===== config.mk =====
export PLATFORM = asap7
export DESIGN_NAME = pmem_scheduler_flat
export DESIGN_NICKNAME = d
export VERILOG_FILES = /design/src/rtl/pmem_scheduler_pkg.sv /design/src/rtl/pmem_scheduler_if.sv /design/src/rtl/pmem_scheduler_pick.sv /design/src/rtl/pmem_scheduler.sv /design/src/flat_wrapper.sv
export SDC_FILE = /design/constraint.sdc
export NUM_CORES = 1
export LEC_CHECK = 0
export ABC_AREA = 1
export ABC_CLOCK_PERIOD_IN_PS = 400
export BUFFER_PORTS_ARGS = -buffer_cell BUFx2_ASAP7_75t_R
export CAP_MARGIN = 20
export CORE_AREA = 1 1 56.3 56.5
export CORNER = BC
export CTS_CLUSTER_DIAMETER = 15
export CTS_CLUSTER_SIZE = 10
export DETAILED_ROUTE_END_ITERATION = 8
export DIE_AREA = 0 0 57.3 57.5
export GPL_TIMING_DRIVEN = 0
export PLACE_DENSITY_LB_ADDON = 0.25
export SLEW_MARGIN = 20
export SYNTH_ARGS = -nofsm -noshare
export SYNTH_HDL_FRONTEND = slang
export SYNTH_HIERARCHICAL = 1
export SYNTH_MINIMUM_KEEP_SIZE = 0
export SYNTH_SLANG_ARGS = --single-unit
export TNS_END_PERCENT = 50

===== constraint.sdc =====
# times in ps, capacitances in fF
create_clock -name clk -period 400 [get_ports clk]
set_input_delay 20 -clock clk [delete_from_list [all_inputs] [get_ports clk]]
set_output_delay 20 -clock clk [all_outputs]
set_load 0.5 [all_outputs]

===== src/rtl/pmem_scheduler_pkg.sv =====
// Shared types for the physical-memory scheduler slice.
//   arb_owner_t      : which requester currently owns the pmem port
//   sched_state_t    : scheduler FSM state
//   LINE_OFFSET_BITS : byte-offset width of one 256-bit cache line
//   line_align()     : clears the line-offset bits of an address
//   lost_next()      : next value of a saturating starvation counter
package rv32i_types;

    localparam int unsigned LINE_OFFSET_BITS = 5;

    typedef enum logic [1:0] {
        ARB_NONE,
        ARB_DATA,
        ARB_INSTR,
        ARB_PF
    } arb_owner_t;

    typedef enum logic {
        S_IDLE,
        S_BUSY
    } sched_state_t;

    function automatic logic [31:0] line_align(input logic [31:0] addr);
        return addr & ~((32'd1 << LINE_OFFSET_BITS) - 32'd1);
    endfunction

    // Clear on grant or when not pending; otherwise count one lost grant,
    // holding at 15 instead of wrapping.
    function automatic logic [3:0] lost_next(input logic       pend,
                                             input logic       won,
                                             input logic [3:0] cnt);
        if (!pend || won) return '0;
        if (cnt == 4'hF)  return cnt;
        return cnt + 4'd1;
    endfunction

endpackage


===== src/rtl/pmem_scheduler_if.sv =====
// Physical-memory port bundle.
//   master : scheduler side (drives command, address, write line)
//   slave  : memory side (drives resp and read line)
interface pmem_scheduler_if;
    logic         pmem_resp;
    logic [255:0] pmem_rdata;
    logic         pmem_read;
    logic         pmem_write;
    logic [31:0]  pmem_address;
    logic [255:0] pmem_wdata;

    modport master (
        input  pmem_resp, pmem_rdata,
        output pmem_read, pmem_write, pmem_address, pmem_wdata
    );

    modport slave (
        output pmem_resp, pmem_rdata,
        input  pmem_read, pmem_write, pmem_address, pmem_wdata
    );
endinterface


===== src/rtl/pmem_scheduler_pick.sv =====
// Combinational winner selection for the pmem port.
//   i_pend_d/i/pf    : requester pending bits
//   i_starve_i/pf    : starvation flags (lost counter reached the limit)
//   o_owner          : winning requester, ARB_NONE if nothing pending
// Order: starved INSTR > starved PF > DATA > INSTR > PF.
module pmem_pick
    import rv32i_types::*;
(
    input  logic       i_pend_d,
    input  logic       i_pend_i,
    input  logic       i_pend_pf,
    input  logic       i_starve_i,
    input  logic       i_starve_pf,
    output arb_owner_t o_owner
);

    always_comb begin
        o_owner = ARB_NONE;
        if (i_pend_i && i_starve_i)        o_owner = ARB_INSTR;
        else if (i_pend_pf && i_starve_pf) o_owner = ARB_PF;
        else if (i_pend_d)                 o_owner = ARB_DATA;
        else if (i_pend_i)                 o_owner = ARB_INSTR;
        else if (i_pend_pf)                o_owner = ARB_PF;
    end

endmodule


===== src/rtl/pmem_scheduler.sv =====
// Three-requester scheduler for the single physical-memory port
// (data cache, instruction cache, next-line prefetcher).
//   clk, rst (sync, active-low)
//   d_read/d_write/d_addr/d_wdata -> d_resp/d_rdata   : data cache
//   i_read/i_addr                 -> i_resp/i_rdata   : instruction cache
//   pf_read/pf_addr               -> pf_resp/pf_rdata : prefetcher
//   pmem                                              : memory port (registered command)
module pmem_scheduler
    import rv32i_types::*;
#(
    parameter int unsigned STARVE_LIMIT = 8
) (
    input  logic                     clk,
    input  logic                     rst,
    input  logic                     d_read,
    input  logic                     d_write,
    input  logic [31:0]              d_addr,
    input  logic [255:0]             d_wdata,
    output logic                     d_resp,
    output logic [255:0]             d_rdata,
    input  logic                     i_read,
    input  logic [31:0]              i_addr,
    output logic                     i_resp,
    output logic [255:0]             i_rdata,
    input  logic                     pf_read,
    input  logic [31:0]              pf_addr,
    output logic                     pf_resp,
    output logic [255:0]             pf_rdata,
    pmem_scheduler_if.master         pmem
);

    localparam logic [3:0] LIMIT = 4'(STARVE_LIMIT);

    sched_state_t r_state, w_state_next;
    arb_owner_t   r_owner, w_pick;
    logic         r_read, r_write;
    logic [31:0]  r_addr;
    logic [255:0] r_wdata;
    logic [3:0]   r_lost_i, r_lost_pf;

    logic w_pend_d, w_grant, w_done;
    logic w_own_d, w_own_i, w_own_pf;

    assign w_pend_d = d_read | d_write;

    pmem_pick u_pick (
        .i_pend_d    (w_pend_d),
        .i_pend_i    (i_read),
        .i_pend_pf   (pf_read),
        .i_starve_i  (r_lost_i  >= LIMIT),
        .i_starve_pf (r_lost_pf >= LIMIT),
        .o_owner     (w_pick)
    );

    assign w_grant = (r_state == S_IDLE) && (w_pick != ARB_NONE);
    assign w_done  = (r_state == S_BUSY) && pmem.pmem_resp;

    always_ff @(posedge clk) begin
        if (!rst) r_state <= S_IDLE;
        else      r_state <= w_state_next;
    end

    always_comb begin
        w_state_next = r_state;
        case (r_state)
            S_IDLE:  if (w_pick != ARB_NONE) w_state_next = S_BUSY;
            S_BUSY:  if (pmem.pmem_resp)     w_state_next = S_IDLE;
            default: w_state_next = S_IDLE;
        endcase
    end

    // Transaction latch: a write wins over a simultaneous data read.
    always_ff @(posedge clk) begin
        if (!rst) begin
            r_owner <= ARB_NONE;
            r_read  <= 1'b0;
            r_write <= 1'b0;
            r_addr  <= '0;
            r_wdata <= '0;
        end else if (w_grant) begin
            r_owner <= w_pick;
            case (w_pick)
                ARB_DATA: begin
                    r_read  <= ~d_write;
                    r_write <= d_write;
                    r_addr  <= line_align(d_addr);
                    r_wdata <= d_write ? d_wdata : '0;
                end
                ARB_INSTR: begin
                    r_read  <= 1'b1;
                    r_write <= 1'b0;
                    r_addr  <= line_align(i_addr);
                    r_wdata <= '0;
                end
                ARB_PF: begin
                    r_read  <= 1'b1;
                    r_write <= 1'b0;
                    r_addr  <= line_align(pf_addr);
                    r_wdata <= '0;
                end
                default: ;
            endcase
        end else if (w_done) begin
            r_owner <= ARB_NONE;
            r_read  <= 1'b0;
            r_write <= 1'b0;
        end
    end

    // Counters only move on IDLE samples; requests are ignored while BUSY.
    always_ff @(posedge clk) begin
        if (!rst) begin
            r_lost_i  <= '0;
            r_lost_pf <= '0;
        end else if (r_state == S_IDLE) begin
            r_lost_i  <= lost_next(i_read,  w_pick == ARB_INSTR, r_lost_i);
            r_lost_pf <= lost_next(pf_read, w_pick == ARB_PF,    r_lost_pf);
        end
    end

    assign w_own_d  = (r_state == S_BUSY) && (r_owner == ARB_DATA);
    assign w_own_i  = (r_state == S_BUSY) && (r_owner == ARB_INSTR);
    assign w_own_pf = (r_state == S_BUSY) && (r_owner == ARB_PF);

    assign d_resp   = w_own_d  && pmem.pmem_resp;
    assign i_resp   = w_own_i  && pmem.pmem_resp;
    assign pf_resp  = w_own_pf && pmem.pmem_resp;
    assign d_rdata  = w_own_d  ? pmem.pmem_rdata : '0;
    assign i_rdata  = w_own_i  ? pmem.pmem_rdata : '0;
    assign pf_rdata = w_own_pf ? pmem.pmem_rdata : '0;

    assign pmem.pmem_read    = r_read;
    assign pmem.pmem_write   = r_write;
    assign pmem.pmem_address = r_addr;
    assign pmem.pmem_wdata   = r_wdata;

endmodule


===== src/flat_wrapper.sv =====
// flat-port wrapper written by rule: the top's interface ports become plain ports
module pmem_scheduler_flat import rv32i_types::*;
#(
    parameter int unsigned STARVE_LIMIT = 8
)
  (clk, rst, d_read, d_write, d_addr, d_wdata, d_resp, d_rdata, i_read, i_addr, i_resp, i_rdata, pf_read, pf_addr, pf_resp, pf_rdata, pmem_pmem_resp, pmem_pmem_rdata, pmem_pmem_read, pmem_pmem_write, pmem_pmem_address, pmem_pmem_wdata);
  pmem_scheduler_if pmem_i ();
  input  logic clk;
  input  logic rst;
  input  logic d_read;
  input  logic d_write;
  input  logic [31:0] d_addr;
  input  logic [255:0] d_wdata;
  output logic d_resp;
  output logic [255:0] d_rdata;
  input  logic i_read;
  input  logic [31:0] i_addr;
  output logic i_resp;
  output logic [255:0] i_rdata;
  input  logic pf_read;
  input  logic [31:0] pf_addr;
  output logic pf_resp;
  output logic [255:0] pf_rdata;
  input wire logic [$bits(pmem_i.pmem_resp)-1:0] pmem_pmem_resp;
  input wire logic [$bits(pmem_i.pmem_rdata)-1:0] pmem_pmem_rdata;
  output wire logic [$bits(pmem_i.pmem_read)-1:0] pmem_pmem_read;
  output wire logic [$bits(pmem_i.pmem_write)-1:0] pmem_pmem_write;
  output wire logic [$bits(pmem_i.pmem_address)-1:0] pmem_pmem_address;
  output wire logic [$bits(pmem_i.pmem_wdata)-1:0] pmem_pmem_wdata;
  assign pmem_i.pmem_resp = pmem_pmem_resp;
  assign pmem_i.pmem_rdata = pmem_pmem_rdata;
  assign pmem_pmem_read = pmem_i.pmem_read;
  assign pmem_pmem_write = pmem_i.pmem_write;
  assign pmem_pmem_address = pmem_i.pmem_address;
  assign pmem_pmem_wdata = pmem_i.pmem_wdata;
  pmem_scheduler #(.STARVE_LIMIT(STARVE_LIMIT)) u_core (.clk(clk), .rst(rst), .d_read(d_read), .d_write(d_write), .d_addr(d_addr), .d_wdata(d_wdata), .d_resp(d_resp), .d_rdata(d_rdata), .i_read(i_read), .i_addr(i_addr), .i_resp(i_resp), .i_rdata(i_rdata), .pf_read(pf_read), .pf_addr(pf_addr), .pf_resp(pf_resp), .pf_rdata(pf_rdata), .pmem(pmem_i));
endmodule

==> results.yml, run 1 <==
critical_path:
  worstPathArrival_ps: 397
  critPathKind: "reg -> reg"
  worst-path-buf-inv: 7
  cp_slowest_cell: "DFFHQNx1"
  endpoint_kind: "register"
  crit_path_cell_trace: "INVx1 -> AOI22x1 -> NAND2x1 -> INVx1 -> AND3x4 -> BUFx6f -> BUFx12f -> BUFx12f -> NAND2x2 -> BUFx2 -> AOI21x1 -> BUFx2"
  cp_max_fo: 10
  start_kind: "register"
  critPathMaxStageDelay_ps: 41
  required_ps: 461
  cp_top_family: "buffers and inverters"
final_layout:
  fillerInstances: 13800
  antenna_cells: 0
  drive_above_1_share: 0.574
  final_util: 0.179
  area_delta_synth_final_pct: 78.8
  nNetsFinal: 6280
  design_area_um2: 546
clocking:
  cts_root_buf: "BUFx16f"
  clockBufferDepth: 3
  cts_buffers: 38
  cts_tree: "done"
  htreeDepth: 2
  cts_resized: 0
  path_clk_slew_ps: 10
  hold_buffers: 1030
  clk_latency_ps: 69
  postCtsSetupRepairBufs: 0
  cts.sinks: 296
timing:
  hold_viol: 0
  finalCritPeriodShare: 0.840
  slew_viol_final: 0
  worst_pin_slew_ps: 110
  rsz0062_at_grt: "false"
  fmax_mhz: 2980
  fin_skew_ps: 8.74
  slew_headroom: 0.656
  setup_viol: 0
  fin_setup_tns_ps: 0
  period_minus_slack_ps: 336
routing:
  routed_wl_mm: 31.6
  via_per_inst: 6.22
  dr_total_vias: 39100
  first_pass_iters: 5
  drc: 0
  antenna_left: 0
  first_iter_violations: 503
  drt-wirelength-per-cell_um: 5.03
floorplan:
  core.rowCount: 205
  dieArea_mm2: 0.00329
  start_util: 0.0999
  die_h_um: 57.5
  core_mm2: 0.00306
  pin_count: 1676
  fp.dieW_um: 57.3
global_route:
  grt_max_degree: 12
  grt-ovfl-total: 0
  grt_pass1_wl_mm: 37.9
  grt_pass1_vias: 34400
  track_usage: 0.110
place:
  hpwl_mm: 28.9
  placed_cell_area_um2: 444
  place_congestion: 0.740
  port_buffers: 1654
synthesis:
  syn-cell-area_um2: 305
  syn_inst: 2825
  synth_flop_cell: "DFFHQNx1"
  synth_top_area_frac: 0.283
  synthTopCellsByCount: "NOR2x1 (783), INVx1 (613), NAND2x1 (352)"
  ys_top_cells_by_area: "DFFHQNx1 (28%), NOR2x1 (22%), NAND2x1 (10%)"
  synth.distinct_cells: 28
  async_reset_ff_frac: 0
  synth_top_area_cell: "DFFHQNx1"
  synth_seq_cells: 296
  yosysWarnings: 34
  avgSynthCellArea_um2: 0.108
  ys_seq_area_frac: 0.283
  yosysMostFrequentCell: "NOR2x1"
power:
  finalPower_mw: 4.33
  p_per_area_mw_per_mm2: 7930
  irDropWorstVdd_mv: 5.07
  p_leak_nw: 356
outcome:
  status: "finished, final reports clean"
job:
  drv_cap: 0
worst_hold_path:
  min_path_type: "in -> reg"
-- worst reg2reg max path: stages, from the launching register on --
cell and delay, ps:
DFFHQNx1 41, INVx1 19, AOI22x1 14, NAND2x1 18, INVx1 32, AND3x4 35
BUFx6f 15, BUFx12f 36, BUFx12f 69, NAND2x2 15, BUFx2 14, AOI21x1 7
BUFx2 16
-- cell type report --
| type | instances | area (µm²) | share of cell area |
|---|---|---|---|
| inverter | 615 | 26.9 | 0.0493 |
| clock buffer | 40 | 16.5 | 0.0303 |
| timing repair buffer | 2796 | 204 | 0.373 |
| multi-input combinational | 1719 | 172 | 0.315 |
| clock inverter | 7 | 1.98 | 0.00363 |
| tie | 5 | 0.219 | 0.000401 |
| buffer | 194 | 20.1 | 0.0369 |
| tap | 617 | 18.0 | 0.0330 |
| sequential | 296 | 86.3 | 0.158 |
-- flip-flops by register name (all words and copies together) (netlist names) --
name and cells:
u_core/pmem.pmem_address 27, u_core/pmem.pmem_write 1, u_core/r_state 1, u_core/r_owner 2
u_core/pmem.pmem_wdata 256, u_core/pmem.pmem_read 1, u_core/r_lost_pf 4, u_core/r_lost_i 4
-- metal layers --
layer,up-vias,track usage,routed length (µm)
M1,13800,-,-
M2,20600,0.217,11300
M3,3541,0.190,12500
M4,1162,0.0928,5350
M5,48,0.0443,2290
M6,26,0.00160,58
M7,-,0.00529,177
-- cell families after synthesis --
kind of cell,share of synthesized area
and+or+nand+nor,0.414
buffers and inverters,0.154
AOI/OAI and AO/OA,0.149
DFF,0.283
other,0.000143
-- cells in the final DEF (no fill, tap or decap), types with 3 or more instances in the layout --
cell type     n
BUFx24       34
NOR2x1      783
INVx1       613
AND3x1        3
BUFx6f        9
BUFx16f       5
AO22x1       24
DFFHQNx1    296
OAI21x1      64
BUFx12f      22
AOI21x1     263
OA21x2       32
NAND2x1     352
BUFx4f       12
AO21x1        5
AND2x2        9
NAND2x2     170
TIELOx1       5
BUFx2      2905
BUFx3        43
OR4x1         3
-- report_power, final --
group,switching [mW],internal [mW]
combinational,0.707,0.543
sequential,0.0177,1.20
clock,0.581,1.28
-- through the flow --
step                      std cells  worst slack [ps]  hold WS, ps
after global routing           6289              44.3        0.924
after CTS                      6177              46.5        -40.3
after detailed placement       5100              99.2         37.8
after global placement         5100              97.7         37.7
after floorplan                2829               185         22.9
final                          6289              63.9         2.45
-- final timing paths --
check	from	endpoint	slack [ps]	depth (start not counted)
setup / recovery	u_core/r_lost_pf[3]	u_core/pmem.pmem_wdata[60]	64	12
setup reg to reg	u_core/r_lost_pf[3]	u_core/pmem.pmem_wdata[60]	64	12
hold / removal	d_addr[17]	u_core/pmem.pmem_address[17]	2	7
hold reg to reg	u_core/r_lost_i[1]	u_core/r_lost_i[1]	47	2
Power figures use the tool's default switching activity.
==> run 2: changes to the inputs <==
ABC_CLOCK_PERIOD_IN_PS = 338   (was 400)
clock period = 338 ps   (was 400 ps; I/O delays follow)
==> run 2 against run 1 <==
  * Via count up 0.19%
  * Highest routed layer unchanged
  * Critical path type unchanged
  * Largest power group unchanged
  * Sequential power is 18% higher
  * Clock power grew 18%
  * Global-route usage hardly changed
  * The flow now finishes with violations (negative hold slack)
==> results.yml, run 2 (synthesis results as in run 1) <==
clocking:
  cts_buffers: 38
  htreeDepth: 2
  postCtsSetupRepairBufs: 0
  clk_latency_ps: 69
  cts_root_buf: "BUFx16f"
  cts.sinks: 296
  cts_tree: "done"
  clockBufferDepth: 3
  path_clk_slew_ps: 10
routing:
  dr_total_vias: 39200
  drc: 0
  drt-wirelength-per-cell_um: 5.02
  via_per_inst: 6.21
  first_pass_iters: 5
  antenna_left: 0
  first_iter_violations: 499
  routed_wl_mm: 31.6
power:
  finalPower_mw: 5.13
  p_leak_nw: 357
  irDropWorstVdd_mv: 6.00
  p_per_area_mw_per_mm2: 9370
floorplan:
  die_h_um: 57.5
  start_util: 0.0999
  fp.dieW_um: 57.3
  core_mm2: 0.00306
  dieArea_mm2: 0.00329
  pin_count: 1676
  core.rowCount: 205
critical_path:
  critPathKind: "reg -> reg"
  rr_worst_depth: 12
  cp_max_fo: 10
  worst-path-buf-inv: 7
  r2r_slack_ps: 18
  start_kind: "register"
  endpoint_kind: "register"
  critPathMaxStageDelay_ps: 41
  worstPathArrival_ps: 381
  crit_path_cell_trace: "INVx1 -> AOI22x1 -> NAND2x1 -> INVx2 -> AND3x4 -> BUFx6f -> BUFx12f -> BUFx12f -> NAND2x2 -> BUFx2 -> AOI21x1 -> BUFx2"
  r2r_end: "u_core/pmem.pmem_wdata[60]"
  r2r_start: "u_core/r_lost_pf[3]"
  cp_top_family: "buffers and inverters"
  required_ps: 399
  cp-startpoint: "u_core/r_lost_pf[3]"
  cp_slowest_cell: "DFFHQNx1"
outcome:
  violations: "negative hold slack"
  status: "finished, violations left"
final_layout:
  layout_commonest_cell: "BUFx2"
  antenna_cells: 0
  mostFrequentLayoutCells: "BUFx2 (2924), NOR2x1 (783), INVx1 (612)"
  largest_reg_flops: 256
  nNetsFinal: 6300
  area_delta_synth_final_pct: 79.3
  drive_above_1_share: 0.576
  fin_cells: 6309
  design_area_um2: 548
timing:
  period_minus_slack_ps: 320
  slew_headroom: 0.661
  slew_viol_final: 0
  layout_setup_ws_ps: 18.1
  fin_skew_ps: 8.74
  rsz0062_at_grt: "true"
  finalCritPeriodShare: 0.946
  setup_viol: 0
  hold_viol: 1
  worst_pin_slew_ps: 109
  fmax_mhz: 3130
  hold_ws_ps: -0.355
  fin_setup_tns_ps: 0
place:
  placed_cell_area_um2: 444
  pre_cts_slack_ps: 37.2
  hpwl_mm: 28.9
  port_buffers: 1654
  place_congestion: 0.740
  place_inst: 5100
global_route:
  grt-ovfl-total: 0
  grt_pass1_vias: 34400
  grt_pass1_wl_mm: 37.9
  grt_max_degree: 12
  track_usage: 0.110
worst_hold_path:
  min_path_type: "in -> reg"
  min_to: "u_core/pmem.pmem_address[19]"
  holdPathStages: 7
  hold_path_startpoint: "d_addr[19]"
job:
  drv_cap: 0
[run 2: changes by cell type in the layout (fill, tap and decap cells not counted), sizes merged]
cell and delta:
BUF +20
[run 2: layout make-up]
cell class / instances / area (µm²)
Buffer: 194 / 20.1
Clock buffer: 40 / 16.5
Clock inverter: 7 / 1.98
Fill cell: 13800 / 2510
Inverter: 615 / 26.9
Multi-Input combinational cell: 1719 / 172
Sequential cell: 296 / 86.3
Tap cell: 617 / 18.0
Tie cell: 5 / 0.219
Timing Repair Buffer: 2816 / 205
[run 2: worst max-delay path by stage]
stage                             endpoint  slack [ps]  cells after the start
3_5_place_dp    u_core/pmem.pmem_wdata[62]          37                     10
5_1_grt                        i_rdata[95]          -3                      7
2_1_floorplan  u_core/pmem.pmem_wdata[188]         123                     10
6_report        u_core/pmem.pmem_wdata[60]          18                     12
4_1_cts                        i_rdata[25]         0.2                      7
3_3_place_gp    u_core/pmem.pmem_wdata[47]          36                     10
[run 2: worst register-to-register path, stage by stage (launching register included)]
cell,delay (ps)
DFFHQNx1,41
INVx1,18
AOI22x1,14
NAND2x1,19
INVx2,21
AND3x4,29
BUFx6f,14
BUFx12f,36
BUFx12f,68
NAND2x2,14
BUFx2,14
AOI21x1,7
BUFx2,16
[run 2: power by group]
group	total (mW)	switching, mW	internal [mW]
registers	1.44	0.0211	1.42
clock network	2.20	0.688	1.51
logic	1.49	0.839	0.647
total	5.13	1.55	3.58
[run 2: routing by layer]
metal	wire [µm]	track usage	up-vias
M1	-	-	13800
M2	11300	0.217	20700
M3	12500	0.190	3489
M4	5330	0.0928	1164
M5	2290	0.0443	48
M6	70	0.00160	24
M7	177	0.00529	-
[run 2: repair_timing]
action | in CTS | in global routing
endpoints found under the hold margin | 295 | 51
pin swaps | 0 | 0
setup endpoints to repair | 29 | 57
hold buffers | 1030 | 132
resized for setup | 2 | 1
[run 2: per-stage QoR]
step / hold slack [ps] / utilization
floorplan: 19.8 / -
global placement: 34.6 / 0.145
detailed placement: 34.7 / 0.145
CTS: -43.4 / 0.176
global route: -0.214 / 0.179
finish: -0.355 / 0.179
==> run 3: changes to the inputs <==
CORE_AREA = 1.2 1.2 56.5 56.7   (was 1 1 56.3 56.5)
CTS_CLUSTER_DIAMETER = 25   (was 15)
DIE_AREA = 0 0 57.7 57.9   (was 0 0 57.3 57.5)
REMOVE_ABC_BUFFERS = 1   (was default)
==> run 3 against run 2 <==
  * The run ends with negative setup slack unresolved
  * Global-route usage decreased by 3.1 points
  * Clock power is 8% lower
  * Maximum frequency down 5.9%
  * Cell count is 0.14% higher
  * Critical path type is now reg -> out
  * Largest cell class unchanged
==> results.yml, run 3 (synthesis results as in run 1) <==
critical_path:
  cp_max_fo: 22
  crit_path_cell_trace: "BUFx3 -> BUFx6f -> INVx4 -> NAND3x2 -> BUFx16f -> BUFx16f -> BUFx16f -> BUFx16f -> BUFx16f -> NOR2x1 -> BUFx2"
  endpoint_kind: "output pin"
  cp_top_family: "buffers and inverters"
  worstPathArrival_ps: 323
  cp_common_cell: "BUFx16f"
  worst-path-buf-inv: 9
  start_kind: "register"
  r2r_slack_ps: 9
  critPathMaxStageDelay_ps: 51
  required_ps: 321
  critPathKind: "reg -> out"
  cp_slowest_cell: "DFFHQNx3"
floorplan:
  dieArea_mm2: 0.00334
  core_mm2: 0.00306
  core.rowCount: 205
  die_h_um: 57.9
  fp.dieW_um: 57.7
  pin_count: 1676
  start_util: 0.0999
routing:
  routed_wl_mm: 23.6
  first_iter_violations: 327
  routed-wl-m4_mm: 2.76
  drt-wirelength-per-cell_um: 3.74
  first_pass_iters: 4
  antenna_left: 0
  dr_total_vias: 36900
  route.m3.wl_mm: 11.0
  m2_length_mm: 7.40
  via_per_inst: 5.84
  drc: 0
timing:
  slew_viol_final: 0
  period_minus_slack_ps: 340
  hold_viol: 0
  fmax_mhz: 2940
  layout_setup_ws_ps: -1.89
  finalCritPeriodShare: 1.01
  worst_pin_slew_ps: 153
  fin_skew_ps: 10.1
  slew_headroom: 0.522
  rsz0062_at_grt: "true"
  setup_viol: 7
outcome:
  violations: "negative setup slack"
  status: "finished, violations left"
power:
  p_per_area_mw_per_mm2: 8880
  irDropWorstVdd_mv: 5.26
  finalPower_mw: 5.02
  p_leak_nw: 382
final_layout:
  antenna_cells: 0
  register_area_um2: 86.4
  fillerInstances: 13500
  mostFrequentLayoutCells: "BUFx2 (2807), NOR2x1 (720), INVx1 (607)"
  drive_above_1_share: 0.592
  area_delta_synth_final_pct: 85.2
  layout_commonest_cell: "BUFx2"
  nNetsFinal: 6313
  fin_cells: 6318
  final_util: 0.185
  multi_input_area_um2: 177
  largest_reg_flops: 256
global_route:
  grt-ovfl-total: 0
  track_usage: 0.0798
  grt_pass1_vias: 33800
  grt_pass1_wl_mm: 29.5
  grt_max_degree: 57
place:
  hpwl_mm: 19.7
  port_buffers: 1655
  place_inst: 4956
  place_congestion: 0.774
  pre_cts_slack_ps: -228
clocking:
  cts_tree: "done"
  path_clk_slew_ps: 10
  cts_root_buf: "BUFx16f"
  cts.sinks: 296
  cts_buffers: 35
  clockBufferDepth: 3
  clk_latency_ps: 68
  htreeDepth: 2
job:
  drv_cap: 0
worst_hold_path:
  min_path_type: "in -> reg"
-- run 3: path summary, 6_finish.rpt --
path	cells after the start	end	startpoint
setup / recovery	11	i_rdata[121]	u_core/r_state
hold / removal	6	u_core/pmem.pmem_wdata[232]	d_wdata[232]
setup reg to reg	13	u_core/pmem.pmem_wdata[164]	u_core/r_lost_i[3]
hold reg to reg	3	u_core/pmem.pmem_wdata[95]	u_core/pmem.pmem_wdata[95]
-- run 3: metrics by stage --
step                      hold WS (ps)  TNS [ps]  cell area, µm²
final                             4.98     -5.53             565
after global routing             0.210     -1102             565
after CTS                        -27.4     -51.5             546
after detailed placement          34.8    -71776             440
after global placement            34.6   -961207             424
after floorplan                   17.5   -615256             285
-- run 3: report_power, final --
group	internal (mW)	total (mW)	leakage [nW]	switching (mW)
Combinational	0.737	1.56	318	0.824
Sequential	1.42	1.44	48.6	0.0207
Clock	1.36	2.02	16.3	0.657
-- run 3: tightest hold or removal path, stage by stage --
cell and delay, ps:
BUFx2 11, BUFx2 13, BUFx2 12, BUFx2 14
NAND2x2 8, AOI21x1 6
-- run 3: final cells by class --
class / instances / share of cell area
tie: 5 / 0.000387
timing repair buffer: 3019 / 0.425
clock buffer: 37 / 0.0266
tap: 617 / 0.0318
sequential: 296 / 0.153
multi-input combinational: 1724 / 0.314
timing repair inverter: 2 / 0.000309
inverter: 615 / 0.0481
clock inverter: 3 / 0.00181
-- run 3: timing repair --
| action | 4_1_cts | 5_1_grt |
|---|---|---|
| cloned | 46 | 8 |
| pin swaps | 14 | 8 |
| setup buffers | 45 | 27 |
| endpoints found under the hold margin | 296 | 112 |
| setup endpoints to repair | 959 | 281 |
| hold buffers | 1019 | 185 |
| resized for setup | 125 | 84 |
-- run 3: layer usage --
layer | part of all wire | vias to the layer above | GRT usage
M7 | 0.0039 | - | 0.00206
M6 | 0.00017 | 16 | 0
M5 | 0.10 | 21 | 0.0472
M4 | 0.12 | 1142 | 0.0440
M3 | 0.46 | 2979 | 0.161
M2 | 0.31 | 18900 | 0.139
M1 | - | 13800 | -
